--- src/rtl/serial_sum_collector_pkg.sv ---
// Shared constants and FSM encoding for the serial adder / sum collector slice.
package serial_sum_collector_pkg;

    localparam int DEFAULT_WIDTH = 8;

    typedef enum logic [1:0] {
        IDLE    = 2'd0,
        COLLECT = 2'd1,
        HOLD    = 2'd2
    } state_t;

endpackage

--- src/rtl/serial_sum_collector_if.sv ---
// Bit-stream input and result handshake between serial adder, collector and consumer.
interface serial_sum_collector_if
    import serial_sum_collector_pkg::*;
#(
    parameter int WIDTH = DEFAULT_WIDTH
);
    logic             start_i;
    logic             bit_valid_i;
    logic             sum_i;
    logic             carry_i;
    logic             result_ready_i;
    logic [WIDTH-1:0] result_o;
    logic             carry_o;
    logic             result_valid_o;
    logic             busy_o;

    modport slave (
        input  start_i, bit_valid_i, sum_i, carry_i, result_ready_i,
        output result_o, carry_o, result_valid_o, busy_o
    );

    modport master (
        output start_i, bit_valid_i, sum_i, carry_i, result_ready_i,
        input  result_o, carry_o, result_valid_o, busy_o
    );
endinterface

--- src/rtl/serial_sum_collector_sipo_shift_register.sv ---
// Serial-in/parallel-out shift register: LSB-first input enters at the MSB and shifts right.
module sipo_shift_register #(
    parameter int WIDTH = 8
) (
    input  logic             clk,
    input  logic             rst_n,
    input  logic             clr,
    input  logic             en,
    input  logic             din,
    output logic [WIDTH-1:0] q,
    output logic [WIDTH-1:0] q_next
);
    // q_next lets the owner capture the completed word on the same edge as the last shift
    assign q_next = {din, q[WIDTH-1:1]};

    always_ff @(posedge clk or negedge rst_n) begin
        if (!rst_n)
            q <= '0;
        else if (clr)
            q <= '0;
        else if (en)
            q <= q_next;
    end
endmodule

--- src/rtl/serial_sum_collector.sv ---
// Collects a serial adder's LSB-first sum stream into a parallel word with final carry,
// presenting it on a valid/ready handshake.
module serial_sum_collector
    import serial_sum_collector_pkg::*;
#(
    parameter int WIDTH = DEFAULT_WIDTH
) (
    input  logic                   clk,
    input  logic                   rst_n,
    serial_sum_collector_if.slave  bus
);
    localparam int CW = $clog2(WIDTH) + 1;

    state_t           state, state_nxt;
    logic [CW-1:0]    cnt;
    logic             clr;
    logic             shift_en;
    logic             done;
    logic [WIDTH-1:0] sh_q;
    logic [WIDTH-1:0] sh_next;
    logic [WIDTH-1:0] result_q;
    logic             carry_q;

    sipo_shift_register #(.WIDTH(WIDTH)) u_sipo (
        .clk    (clk),
        .rst_n  (rst_n),
        .clr    (clr),
        .en     (shift_en),
        .din    (bus.sum_i),
        .q      (sh_q),
        .q_next (sh_next)
    );

    always_ff @(posedge clk or negedge rst_n) begin
        if (!rst_n)
            state <= IDLE;
        else
            state <= state_nxt;
    end

    always_comb begin
        state_nxt = state;
        clr       = 1'b0;
        shift_en  = 1'b0;
        done      = 1'b0;
        case (state)
            IDLE: begin
                if (bus.start_i) begin
                    clr       = 1'b1;
                    state_nxt = COLLECT;
                end
            end
            COLLECT: begin
                // start_i aborts and wins over a coincident bit
                if (bus.start_i) begin
                    clr = 1'b1;
                end else if (bus.bit_valid_i) begin
                    shift_en = 1'b1;
                    if (cnt == CW'(WIDTH - 1)) begin
                        done      = 1'b1;
                        state_nxt = HOLD;
                    end
                end
            end
            HOLD: begin
                // start_i only counts once the pending result is accepted
                if (bus.result_ready_i) begin
                    if (bus.start_i) begin
                        clr       = 1'b1;
                        state_nxt = COLLECT;
                    end else begin
                        state_nxt = IDLE;
                    end
                end
            end
            default: state_nxt = IDLE;
        endcase
    end

    always_ff @(posedge clk or negedge rst_n) begin
        if (!rst_n)
            cnt <= '0;
        else if (clr)
            cnt <= '0;
        else if (shift_en)
            cnt <= cnt + CW'(1);
    end

    // Result and carry persist through IDLE/COLLECT until the next frame completes
    always_ff @(posedge clk or negedge rst_n) begin
        if (!rst_n) begin
            result_q <= '0;
            carry_q  <= 1'b0;
        end else if (done) begin
            result_q <= sh_next;
            carry_q  <= bus.carry_i;
        end
    end

    assign bus.result_o       = result_q;
    assign bus.carry_o        = carry_q;
    assign bus.result_valid_o = (state == HOLD);
    assign bus.busy_o         = (state == COLLECT);

endmodule
--- src/flat_wrapper.sv ---
// flat-port wrapper written by rule: the top's interface ports become plain ports
module serial_sum_collector_flat import serial_sum_collector_pkg::*;
#(
    parameter int WIDTH = DEFAULT_WIDTH
)
  (clk, rst_n, bus_start_i, bus_bit_valid_i, bus_sum_i, bus_carry_i, bus_result_ready_i, bus_result_o, bus_carry_o, bus_result_valid_o, bus_busy_o);
  serial_sum_collector_if #(.WIDTH(WIDTH)) bus_i ();
  input  logic clk;
  input  logic rst_n;
  input wire logic [$bits(bus_i.start_i)-1:0] bus_start_i;
  input wire logic [$bits(bus_i.bit_valid_i)-1:0] bus_bit_valid_i;
  input wire logic [$bits(bus_i.sum_i)-1:0] bus_sum_i;
  input wire logic [$bits(bus_i.carry_i)-1:0] bus_carry_i;
  input wire logic [$bits(bus_i.result_ready_i)-1:0] bus_result_ready_i;
  output wire logic [$bits(bus_i.result_o)-1:0] bus_result_o;
  output wire logic [$bits(bus_i.carry_o)-1:0] bus_carry_o;
  output wire logic [$bits(bus_i.result_valid_o)-1:0] bus_result_valid_o;
  output wire logic [$bits(bus_i.busy_o)-1:0] bus_busy_o;
  assign bus_i.start_i = bus_start_i;
  assign bus_i.bit_valid_i = bus_bit_valid_i;
  assign bus_i.sum_i = bus_sum_i;
  assign bus_i.carry_i = bus_carry_i;
  assign bus_i.result_ready_i = bus_result_ready_i;
  assign bus_result_o = bus_i.result_o;
  assign bus_carry_o = bus_i.carry_o;
  assign bus_result_valid_o = bus_i.result_valid_o;
  assign bus_busy_o = bus_i.busy_o;
  serial_sum_collector #(.WIDTH(WIDTH)) u_core (.clk(clk), .rst_n(rst_n), .bus(bus_i));
endmodule
--- config.mk ---
export PLATFORM = ihp-sg13g2
export DESIGN_NAME = serial_sum_collector_flat
export DESIGN_NICKNAME = d
export VERILOG_FILES = /design/src/rtl/serial_sum_collector_pkg.sv /design/src/rtl/serial_sum_collector_if.sv /design/src/rtl/serial_sum_collector_sipo_shift_register.sv /design/src/rtl/serial_sum_collector.sv /design/src/flat_wrapper.sv
export SDC_FILE = /design/constraint.sdc
export NUM_CORES = 1
export LEC_CHECK = 0
export BUFFER_PORTS_ARGS = -buffer_cell sg13g2_buf_2
export CAP_MARGIN = 10
export CORE_AREA = 20 20 83 86
export DETAILED_ROUTE_END_ITERATION = 6
export DIE_AREA = 0 0 103 106
export PLACE_DENSITY = 0.75
export RECOVER_POWER = 50
export SYNTH_ARGS = -nofsm -noshare
export SYNTH_HDL_FRONTEND = slang
export SYNTH_HIERARCHICAL = 1
export SYNTH_SLANG_ARGS = --single-unit
--- constraint.sdc ---
create_clock -name clk -period 1.35 [get_ports clk]
set_clock_uncertainty 0.15 [all_clocks]
set_input_delay 0.0675 -clock clk [delete_from_list [all_inputs] [get_ports clk]]
set_output_delay 0.0675 -clock clk [all_outputs]
set_load 0.02 [all_outputs]
==> results.txt, run 1 <==
- Outcome: completed
* Number of vias per cell: 5.92
- Clock Latency Late Sink: 0.20 ns
- Starting density of the core: 49.0%
* Largest net degree at the start of global routing: 9
* Number of remaining DRC errors: 0
* Global-route wire length before repair: 4.67 mm
* Number of buffers inserted by post-CTS setup repair: 0
* Iter 0 DRT Violations: 45
* Max Buffers Root-to-Sink: 2
- After the last flow step, the layout net total stands at 128.
- Cell at the root of the clock tree: buf_2
- In the final layout, the multi-input gates occupy 633 sq um.
* Startpoint of the most critical setup path: u_core/cnt[0]$_DFFE_PN0P_
* Inserted tap cell count: 0
* Grt total ovfl: 0
- The worst hold path belongs to the class in -> reg.
* Sink Count: 22
- Hold timing on the final database bottoms out at a slack of 0.0168 ns.
* Number of nets produced by synthesis: 101
- Leakage power: 115 nW
- Number of warnings issued by yosys: 5
* Final Slew Violations: 0
* Die outline area: 0.0109 sq mm
* Global placement routability congestion: 0.489
- CTS clock-pin slew for the worst setup and hold paths: 0.07 ns
- Placeable core area: 0.00377 sq mm
- H-tree Lvls: 2
* Number of I/O pins: 18
* Antenna violations before repair: 0
- Largest driver fanout on the critical path: 7
- Adding up every negative setup slack in the final design gives 0 ns.
- After detailed routing, the total wire length is 2.85 mm.
* Count of final hold-check violations: 0
- Fraction of final layout cells with drive strength greater than 1: 13.2%
- 0 antenna diodes ended up in the layout.
* Normalized max-slew margin: 90.9%
* Vias: 716
- For flop-to-flop paths, the worst setup slack is 0.13 ns.
* Post-detailed-route count of antenna-violating nets: 0
- Cell Area, Placed: 0.00196 sq mm
- Number of cell instances on the worst register-to-register path: 4
- After filler insertion, the fill cell instance count of the layout stands at 216.
- Startpoint kind of the worst setup timing path: flip-flop
- Total area of sequential cells: 0.00108 sq mm
- Max-fanout violation count: 0
- Average size of a mapped cell: 19.7 sq um
- Final design area excluding fillers: 0.00208 sq mm
* CP Capture Point: u_core/bus.result_o[4]$_DFFE_PN0P_
- Area added between synthesis and finish: 12.4%
* Number of I/O port buffers: 17
* Required time of the worst setup path: 1.28 ns
- # Max-Cap Violations: 0
- Global routing consumed, over all layers together, 4.07% of the routing resources.
- Setup repair after global routing left no endpoint under its margin.
- Buffers inserted during clock tree synthesis total 5.
* Cell area power density: 552 mW/mm^2
- Before antenna repair, the detailed router went through 4 iterations.
- The number of global-route vias before repair is 749.
- Final count of negative-setup-slack endpoints: 0
- At the pin with the least slew margin, the transition time is 0.228 ns.
- Worst VDD drop: 0.00496 V
- Peak Freq: 821 MHz
- Crit. End Element: flip-flop
* Worst flop-to-flop path endpoint: u_core/bus.result_o[4]$_DFFE_PN0P_
- TritonCTS built the clock tree.
- Die height: 106 microns
- The cell count after synthesis came out at 94.
- In this run the critical register-to-register path is launched from u_core/cnt[0]$_DFFE_PN0P_.
- The critical path is of the reg -> reg type.
* Site row count: 16
* Final Critical Period: 1.22 ns
- Of the available clock period, the critical path in the final layout requires 90.2%.
- Once layout is complete, the utilization of the core stands at 55.0%.
- HPWL reported at the end of detailed placement: 2.20 mm
- Worst path arrival time: 1.15 ns
* Mean routed wirelength per cell: 23.6 microns
* Cell Area, Synth: 0.00185 sq mm
* Die boundary width: 103 microns
## where the power goes
group	switching (mW)	total, mW	internal [mW]
Sequential	0.00340	0.880	0.877
Clock	0.135	0.214	0.0785
Combinational	0.0262	0.0517	0.0254
Total	0.165	1.15	0.981
## per-layer routing
layer / routed length, microns / track usage, %
Metal5: 0 / 0
Metal4: 14 / 0
Metal3: 1280 / 6.09
Metal2: 1560 / 10.9
## placed cells by master, fill, tap and decap left out, drive strengths merged
cell and count:
nand2b 10, o21ai 1, mux2 10, a21oi 12, a21o 2, dfrbpq 22, dlygate4sd3 5, nor2 3
buf 30, nor2b 2, nand3 1, inv 8, or3 1, nand3b 1, a221oi 1, and4 1
nor3 1, nand2 7, nor4 3
## state kept, by name, summed over array words and instances (netlist names)
signal,flops
u_core/bus.result_o,8
u_core/u_sipo/q,7
u_core/bus.carry_o,1
u_core/state,2
u_core/cnt,4
## stage by stage
stage | power (mW) | worst slack (ns) | cells
floorplan | 0.920 | 0.334 | 94
global placement | 0.938 | 0.156 | 109
detailed placement | 0.941 | 0.0786 | 109
CTS | 1.15 | 0.0656 | 121
global route | 1.18 | 0.0585 | 121
finish | 1.15 | 0.132 | 121
## worst max-delay path, cell delays in order (launching register included)
cell	delay, ns
dfrbpq_1	0.24
nand3_1	0.16
nor4_2	0.17
buf_2	0.19
mux2_1	0.18
## cell type report
class                   instances  area share (%)
clock buffers                   5            2.18
clock inverters                 2           0.524
inverters                       6            1.57
multi-input cells              56            30.5
flip-flops and latches         22            51.9
repair buffers                 30            13.4
## worst min path at each step
stage                     start                        endpoint  slack (ns)  cells after the start
global placement          rst_n       u_core/cnt[2]$_DFFE_PN0P_        0.11                      1
finish              bus_start_i       u_core/cnt[3]$_DFFE_PN0P_        0.02                      3
global route        bus_start_i       u_core/cnt[3]$_DFFE_PN0P_        0.02                      3
detailed placement  bus_carry_i  u_core/bus.carry_o$_DFFE_PN0P_        0.11                      2
CTS                 bus_start_i       u_core/cnt[3]$_DFFE_PN0P_       0.003                      3
floorplan                 rst_n  u_core/bus.carry_o$_DFFE_PN0P_        0.01                      0
## timing repair
| action | CTS | global route |
|---|---|---|
| resized for setup | 0 | 1 |
| endpoints found under the hold margin | 7 | 0 |
| hold buffers | 5 | 0 |
| endpoints found under the setup margin | 0 | 5 |
Power figures use the tool's default switching activity.
==> inputs of run 2 (changes only) <==
Settings changed: CORE_AREA 20 20 83 86 to unset, CORE_MARGIN set to 20, CORE_UTILIZATION set to 45, DIE_AREA 0 0 103 106 to unset, PLACE_DENSITY 0.75 to 0.69.
==> results.txt, run 2 (synthesis results as in run 1) <==
- Final count of negative-setup-slack endpoints: 0 (unchanged)
* Required time of the worst setup path: 1.28 ns (about the same)
- H-tree Lvls: 2 (unchanged)
- Final design area excluding fillers: 0.00205 sq mm (-1.4%)
- Walking the worst path, the cells encountered are nand3_1 > nor4_2 > buf_2 > mux2_1.
* Fraction of final layout cells with drive strength greater than 1: 14.4% (+1.2 points)
* Iter 0 DRT Violations: 85 (+89%)
- The number of global-route vias before repair came to 720 (-3.9%).
* Site row count: 16 (unchanged)
- Mean routed wirelength per cell: 24.0 microns (+2.0%)
* Setup repair after global routing missed its margin: no
* Commonest non-fill, non-tap cells in the layout: 22 x dfrbpq_1, 14 x buf_2, 14 x buf_1
- The tree is rooted in a buf_2.
- The effective utilization at floorplan is 47.9% (-1.1 points).
- Max-fanout violation count: 0 (unchanged)
- Number of vias per cell: 5.78 (-2.3%)
* Number of buffers inserted by post-CTS setup repair: 0 (unchanged)
- The max-capacitance violation count is 0 (unchanged).
- The total of hold buffers inserted after clock tree synthesis was 4 (-1).
- TritonCTS clock tree: done
- The total number of tap cells came to 0 (unchanged).
* Normalized max-slew margin: 90.4% (-0.56 points)
- Largest driver fanout on the critical path: 8 (+1)
* Slew at the pin with the worst max-slew slack: 0.242 ns (+0.0141 ns)
* HPWL reported at the end of detailed placement: 2.10 mm (-4.5%)
- Crit. End Element: flip-flop
* Critical Path Max Stage Delay: 0.24 ns (about the same)
- FF-to-FF Start: u_core/cnt[0]$_DFFE_PN0P_
- The data arrival time of the worst path was 1.17 ns (+0.02 ns).
* CTS clock-pin slew for the worst setup and hold paths: 0.07 ns (about the same)
- Die height: 104 microns (-1.8%)
- Outcome: completed
- The post-cts sizing count was 0 (unchanged).
- The number of placed I/O pins is 18 (unchanged).
- Following the worst setup path forward leads to its endpoint at u_core/bus.result_o[4]$_DFFE_PN0P_.
* Final Slew Violations: 0 (unchanged)
* Count of TritonRoute iterations in the first routing pass: 4 (unchanged)
- Worst flop-to-flop path endpoint: u_core/bus.result_o[4]$_DFFE_PN0P_
- The die width is 104 microns (+1.1%).
- The weighted congestion reported at the end of routability-driven placement is 0.483 (-1.3%).
* Fraction of the cycle the final worst path needs: 91.7% (+1.5 points)
- Critical-path top delay cell: dfrbpq_1
* Antenna violations before repair: 0 (unchanged)
* Sink Count: 22 (unchanged)
- Vias: 682 (-4.7%)
- Cell Area, Placed: 0.00195 sq mm (-0.56%)
* Number of flip-flops under the largest register name: 8 (unchanged)
- The maximum clock frequency was 808 MHz (-1.6%).
- Largest net degree at the start of global routing: 9 (unchanged)
* Startpoint of the most critical setup path: u_core/cnt[0]$_DFFE_PN0P_
- The number of non-filler instances in the completed layout is 118 (-2.5%).
- Antenna diode count: 0 (unchanged)
- Worst VDD drop: 0.00411 V (-17%)
- Die outline area: 0.0108 sq mm (-0.74%)
- The deepest clock path buffer count is 2 (unchanged).
- Count of final hold-check violations: 0 (unchanged)
- The worst-skew pair later-pin latency was 0.19 ns (about the same).
* Most common cell after layout, fill and taps aside: dfrbpq_1
* Min-Delay Path Class: in -> reg
- Final-stage net count: 125 (-2.3%)
* Number of cell instances on the worst register-to-register path: 4 (unchanged)
* Placeable core area: 0.00386 sq mm (+2.3%)
- The number of routed nets with antenna violations is 0 (unchanged).
* Area added between synthesis and finish: 10.8%
- Startpoint kind of the worst setup timing path: flip-flop
- Summed negative setup slack over all endpoints: 0 ns (unchanged)
- The clock period minus final worst setup slack came to 1.24 ns (+0.0198 ns).
- The routed wire length came to 2.84 mm (-0.53%).
- The internal reg-to-reg setup slack came to 0.11 ns (-0.02 ns).
- The TritonCTS buffer count came to 5 (unchanged).
- Number of I/O port buffers: 17 (unchanged)
- Tot Pwr: 1.14 mW (-0.38%)
- The critical path is of the reg -> reg type.
- The overall fraction of global-route tracks in use is 3.99% (-0.072 points).
- Grt total ovfl: 0 (unchanged)
* Leakage power: 122 nW (+5.4%)
- Dpl ws: 0.129 ns (+0.0502 ns)
- The total power density per cell area is 557 mW/mm^2 (+1.0%).
- The wire length of the first global-routing pass is 4.57 mm (-2.0%).
* Number of remaining DRC errors: 0 (unchanged)
- The worst-case setup margin in the final layout is 0.112 ns (-0.0198 ns).
- DP Cell Count: 107 (-1.8%)
run 2: final cells by class:
class | instances | area, sq um
Sequential cell | 22 | 1080
Multi-Input combinational cell | 56 | 633
Fill cell | 221 | 1810
Clock inverter | 2 | 10.9
Timing Repair Buffer | 27 | 249
Clock buffer | 5 | 45.4
Inverter | 6 | 32.7
run 2: worst min-delay path by stage:
stage	start	endpoint	slack, ns	cells after the start
detailed placement	bus_sum_i	u_core/u_sipo/q[7]$_DFFE_PN0P_	0.11	3
global route	bus_bit_valid_i	u_core/state[1]$_DFFE_PN0P_	0.02	4
CTS	bus_bit_valid_i	u_core/state[1]$_DFFE_PN0P_	0.004	4
global placement	bus_sum_i	u_core/u_sipo/q[7]$_DFFE_PN0P_	0.10	3
finish	bus_bit_valid_i	u_core/state[1]$_DFFE_PN0P_	0.007	4
floorplan	rst_n	u_core/bus.carry_o$_DFFE_PN0P_	0.01	0
run 2: worst max-delay path, delay by kind of cell, from the launching register on:
kind | cells | cell delay (ns)
buffers and inverters | 1 | 0.20
and+or+nand+nor | 2 | 0.35
muxes | 1 | 0.19
DFF | 1 | 0.24
run 2: report_power, final:
group | switching, mW | internal [mW]
logic | 0.0259 | 0.0238
clock network | 0.133 | 0.0785
registers | 0.00344 | 0.877
run 2: per-stage QoR:
stage / utilization (%) / hold WS (ns)
2_1_floorplan: - / 0.0145
3_3_place_gp: 50.4 / 0.100
3_5_place_dp: 50.4 / 0.107
4_1_cts: 53.5 / 0.00443
5_1_grt: 53.1 / 0.0168
6_report: 53.1 / 0.00702
run 2: routing by layer:
layer   wire length, microns  track usage (%)
Metal5                     0                0
Metal4                    39                0
Metal3                  1220             6.12
Metal2                  1580             10.4
==> inputs of run 3 (changes only) <==
Settings changed: GPL_TIMING_DRIVEN set to 0, PLACE_DENSITY 0.69 to unset, PLACE_DENSITY_LB_ADDON set to 0.05.
==> results.txt, run 3 (synthesis results as in run 1) <==
- The total setup violations reported at the end of the flow came to 0 (unchanged).
- Non-filler instance count after layout: 130 (+10%)
* Antenna diode count: 0 (unchanged)
- In this run the critical register-to-register path is launched from u_core/cnt[1]$_DFFE_PN0P_.
- Setup repair after global routing left no endpoint under its margin.
- The clock period minus final worst setup slack came to 1.25 ns (+0.0119 ns).
- The floorplan die area is 0.0108 sq mm (unchanged).
* Worst VDD drop: 0.00273 V (-33%)
- Number of buffers and inverters on the critical path: 2 (+1)
* Max-fanout violation count: 0 (unchanged)
- Vias in the first global route: 778 (+8.1%)
- The deepest clock path buffer count came to 2 (unchanged).
- Area added between synthesis and finish: 18.7%
- The number of routed nets with antenna violations was 0 (unchanged).
* Iter 0 DRT Violations: 55 (-35%)
- Leakage power: 118 nW (-2.9%)
- The number of endpoints with negative hold slack in the final report was 0 (unchanged).
- The weighted congestion reported at the end of routability-driven placement was 0.467 (-3.2%).
- Number of remaining DRC errors: 0 (unchanged)
- Number of I/O pins: 18 (unchanged)
* Grt total ovfl: 0 (unchanged)
* CP delay by family, top: simple AND/OR/NAND/NOR gates
- The wire length of the first global-routing pass is 4.79 mm (+4.7%).
- The worst slew slack as a fraction of its limit was 90.5% (+0.16 points).
- CTS placed an instance of buf_2 at the clock tree root.
* Final Routed Wirelength: 2.96 mm (+4.2%)
- The highest cell delay on the worst timing path is 0.23 ns (about the same).
- The TritonCTS buffer count came to 5 (unchanged).
- The worst setup path is captured at a flip-flop.
- Worst path arrival time: 1.18 ns (about the same)
- Vias: 760 (+11%)
- The number of flip-flops under the largest register name is 8 (unchanged).
* DP Cell Count: 118 (+10%)
- The detailed-route wire length per cell came to 22.7 microns (-5.4%).
- The library cell used most frequently in the layout, excluding fill and tap cells, is dfrbpq_1.
- CTS clock-pin slew for the worst setup and hold paths: 0.07 ns (about the same)
- Fraction of the cycle the final worst path needs: 92.5% (+0.88 points)
* Antenna violations before repair: 0 (unchanged)
- Outcome: completed
- The worst register-to-register path ends at u_core/bus.result_o[1]$_DFFE_PN0P_.
* TritonCTS clock tree: done
* All-layer global routing usage: 4.20% (+0.20 points)
* Peak Freq: 800 MHz (-0.95%)
* HPWL reported at the end of detailed placement: 2.13 mm (+1.1%)
- The total power density per cell area is 525 mW/mm^2 (-5.8%).
- Final Slew Violations: 0 (unchanged)
- Count of TritonRoute iterations in the first routing pass: 4 (unchanged)
- The total number of tap cells was 0 (unchanged).
* Number of cell instances on the worst register-to-register path: 5 (+1)
* Largest driver fanout on the critical path: 8 (unchanged)
* Starting density of the core: 47.9% (unchanged)
- Commonest non-fill, non-tap cells in the layout: 21 x dfrbpq_1, 19 x buf_1, 17 x buf_2
* Site row count: 16 (unchanged)
* Critical-path top delay cell: dfrbpq_1
* Fraction of final layout cells with drive strength greater than 1: 19.2% (+4.8 points)
* Min-Delay Path Class: in -> async
* Slew at the pin with the worst max-slew slack: 0.238 ns (-0.00406 ns)
* Number of vias per cell: 5.85 (+1.2%)
* Die height: 104 microns (unchanged)
* Cells traversed along the worst timing path: nand3_1 > nor4_2 > buf_8 > buf_4 > mux2_1
* Clock Latency Late Sink: 0.20 ns (about the same)
* # Max-Cap Violations: 0 (unchanged)
- By startpoint and endpoint, the worst setup path is classified as reg -> reg.
- The total number of H-tree levels was 2 (unchanged).
* Sink Count: 22 (unchanged)
* FF-to-FF setup slack: 0.10 ns (about the same)
* Startpoint kind of the worst setup timing path: flip-flop
* Number of I/O port buffers: 17 (unchanged)
- The area of the core was 0.00386 sq mm (unchanged).
- Die boundary width: 104 microns (unchanged)
- The final core utilization is 56.9% (+3.8 points).
- Required time of the worst setup path: 1.28 ns (about the same)
* Final-stage net count: 137 (+9.6%)
- Largest net degree at the start of global routing: 9 (unchanged)
==> run 3: cell types whose count changed in the layout (fill, tap and decap cells not counted), sizes merged <==
cell	delta
dlygate4sd3	+1
buf	+11
==> run 3: area by class of cell <==
cell class	count	area, sq um
clock inverters	2	10.9
flip-flops and latches	22	1080
fillers	206	1670
repair buffers	29	285
plain buffers	10	105
clock buffers	5	45.4
multi-input cells	56	637
inverters	6	32.7
==> run 3: repair_timing <==
| item | CTS | global route |
|---|---|---|
| pin swaps | 0 | 2 |
| gates resized for setup | 1 | 3 |
| hold buffers | 5 | 0 |
| setup buffers | 0 | 0 |
| setup endpoints to repair | 8 | 14 |
| endpoints found under the hold margin | 9 | 0 |
==> run 3: how the worst max path moves through the flow <==
| stage | to | slack [ns] | depth (start not counted) | from |
|---|---|---|---|---|
| floorplan | u_core/bus.carry_o$_DFFE_PN0P_ | 0.33 | 4 | u_core/cnt[0]$_DFFE_PN0P_ |
| global placement | u_core/u_sipo/q[4]$_DFFE_PN0P_ | 0.22 | 5 | u_core/state[1]$_DFFE_PN0P_ |
| detailed placement | u_core/bus.result_o[1]$_DFFE_PN0P_ | -0.03 | 5 | u_core/cnt[0]$_DFFE_PN0P_ |
| CTS | u_core/bus.result_o[1]$_DFFE_PN0P_ | 0.05 | 5 | u_core/cnt[0]$_DFFE_PN0P_ |
| global route | u_core/bus.result_o[1]$_DFFE_PN0P_ | 0.02 | 5 | u_core/cnt[1]$_DFFE_PN0P_ |
| finish | u_core/bus.result_o[1]$_DFFE_PN0P_ | 0.10 | 5 | u_core/cnt[1]$_DFFE_PN0P_ |
==> run 3: layer usage <==
layer,wire [microns],up-vias,global-route usage (%)
Metal5,0,-,0
Metal4,40,0,0
Metal3,1340,10,6.59
Metal2,1580,348,10.7
Metal1,-,402,-
==> run 3: through the flow <==
step | setup slack (ns) | power, mW | instance area, sq um | hold slack [ns] | setup TNS, ns
6_report | 0.101 | 1.15 | 2200 | 0.0125 | 0
5_1_grt | 0.0158 | 1.19 | 2200 | 0.00186 | 0
4_1_cts | 0.0486 | 1.16 | 2190 | 0.0127 | 0
3_5_place_dp | -0.0312 | 0.946 | 2050 | 0.112 | -0.151
3_3_place_gp | 0.219 | 0.941 | 2000 | 0.103 | 0
2_1_floorplan | 0.334 | 0.920 | 1850 | 0.0145 | 0
==> run 3: power breakdown <==
group	internal, mW	total [mW]	switching, mW
clock	0.0786	0.217	0.138
combinational	0.0280	0.0551	0.0270
sequential	0.877	0.880	0.00340
total	0.984	1.15	0.169
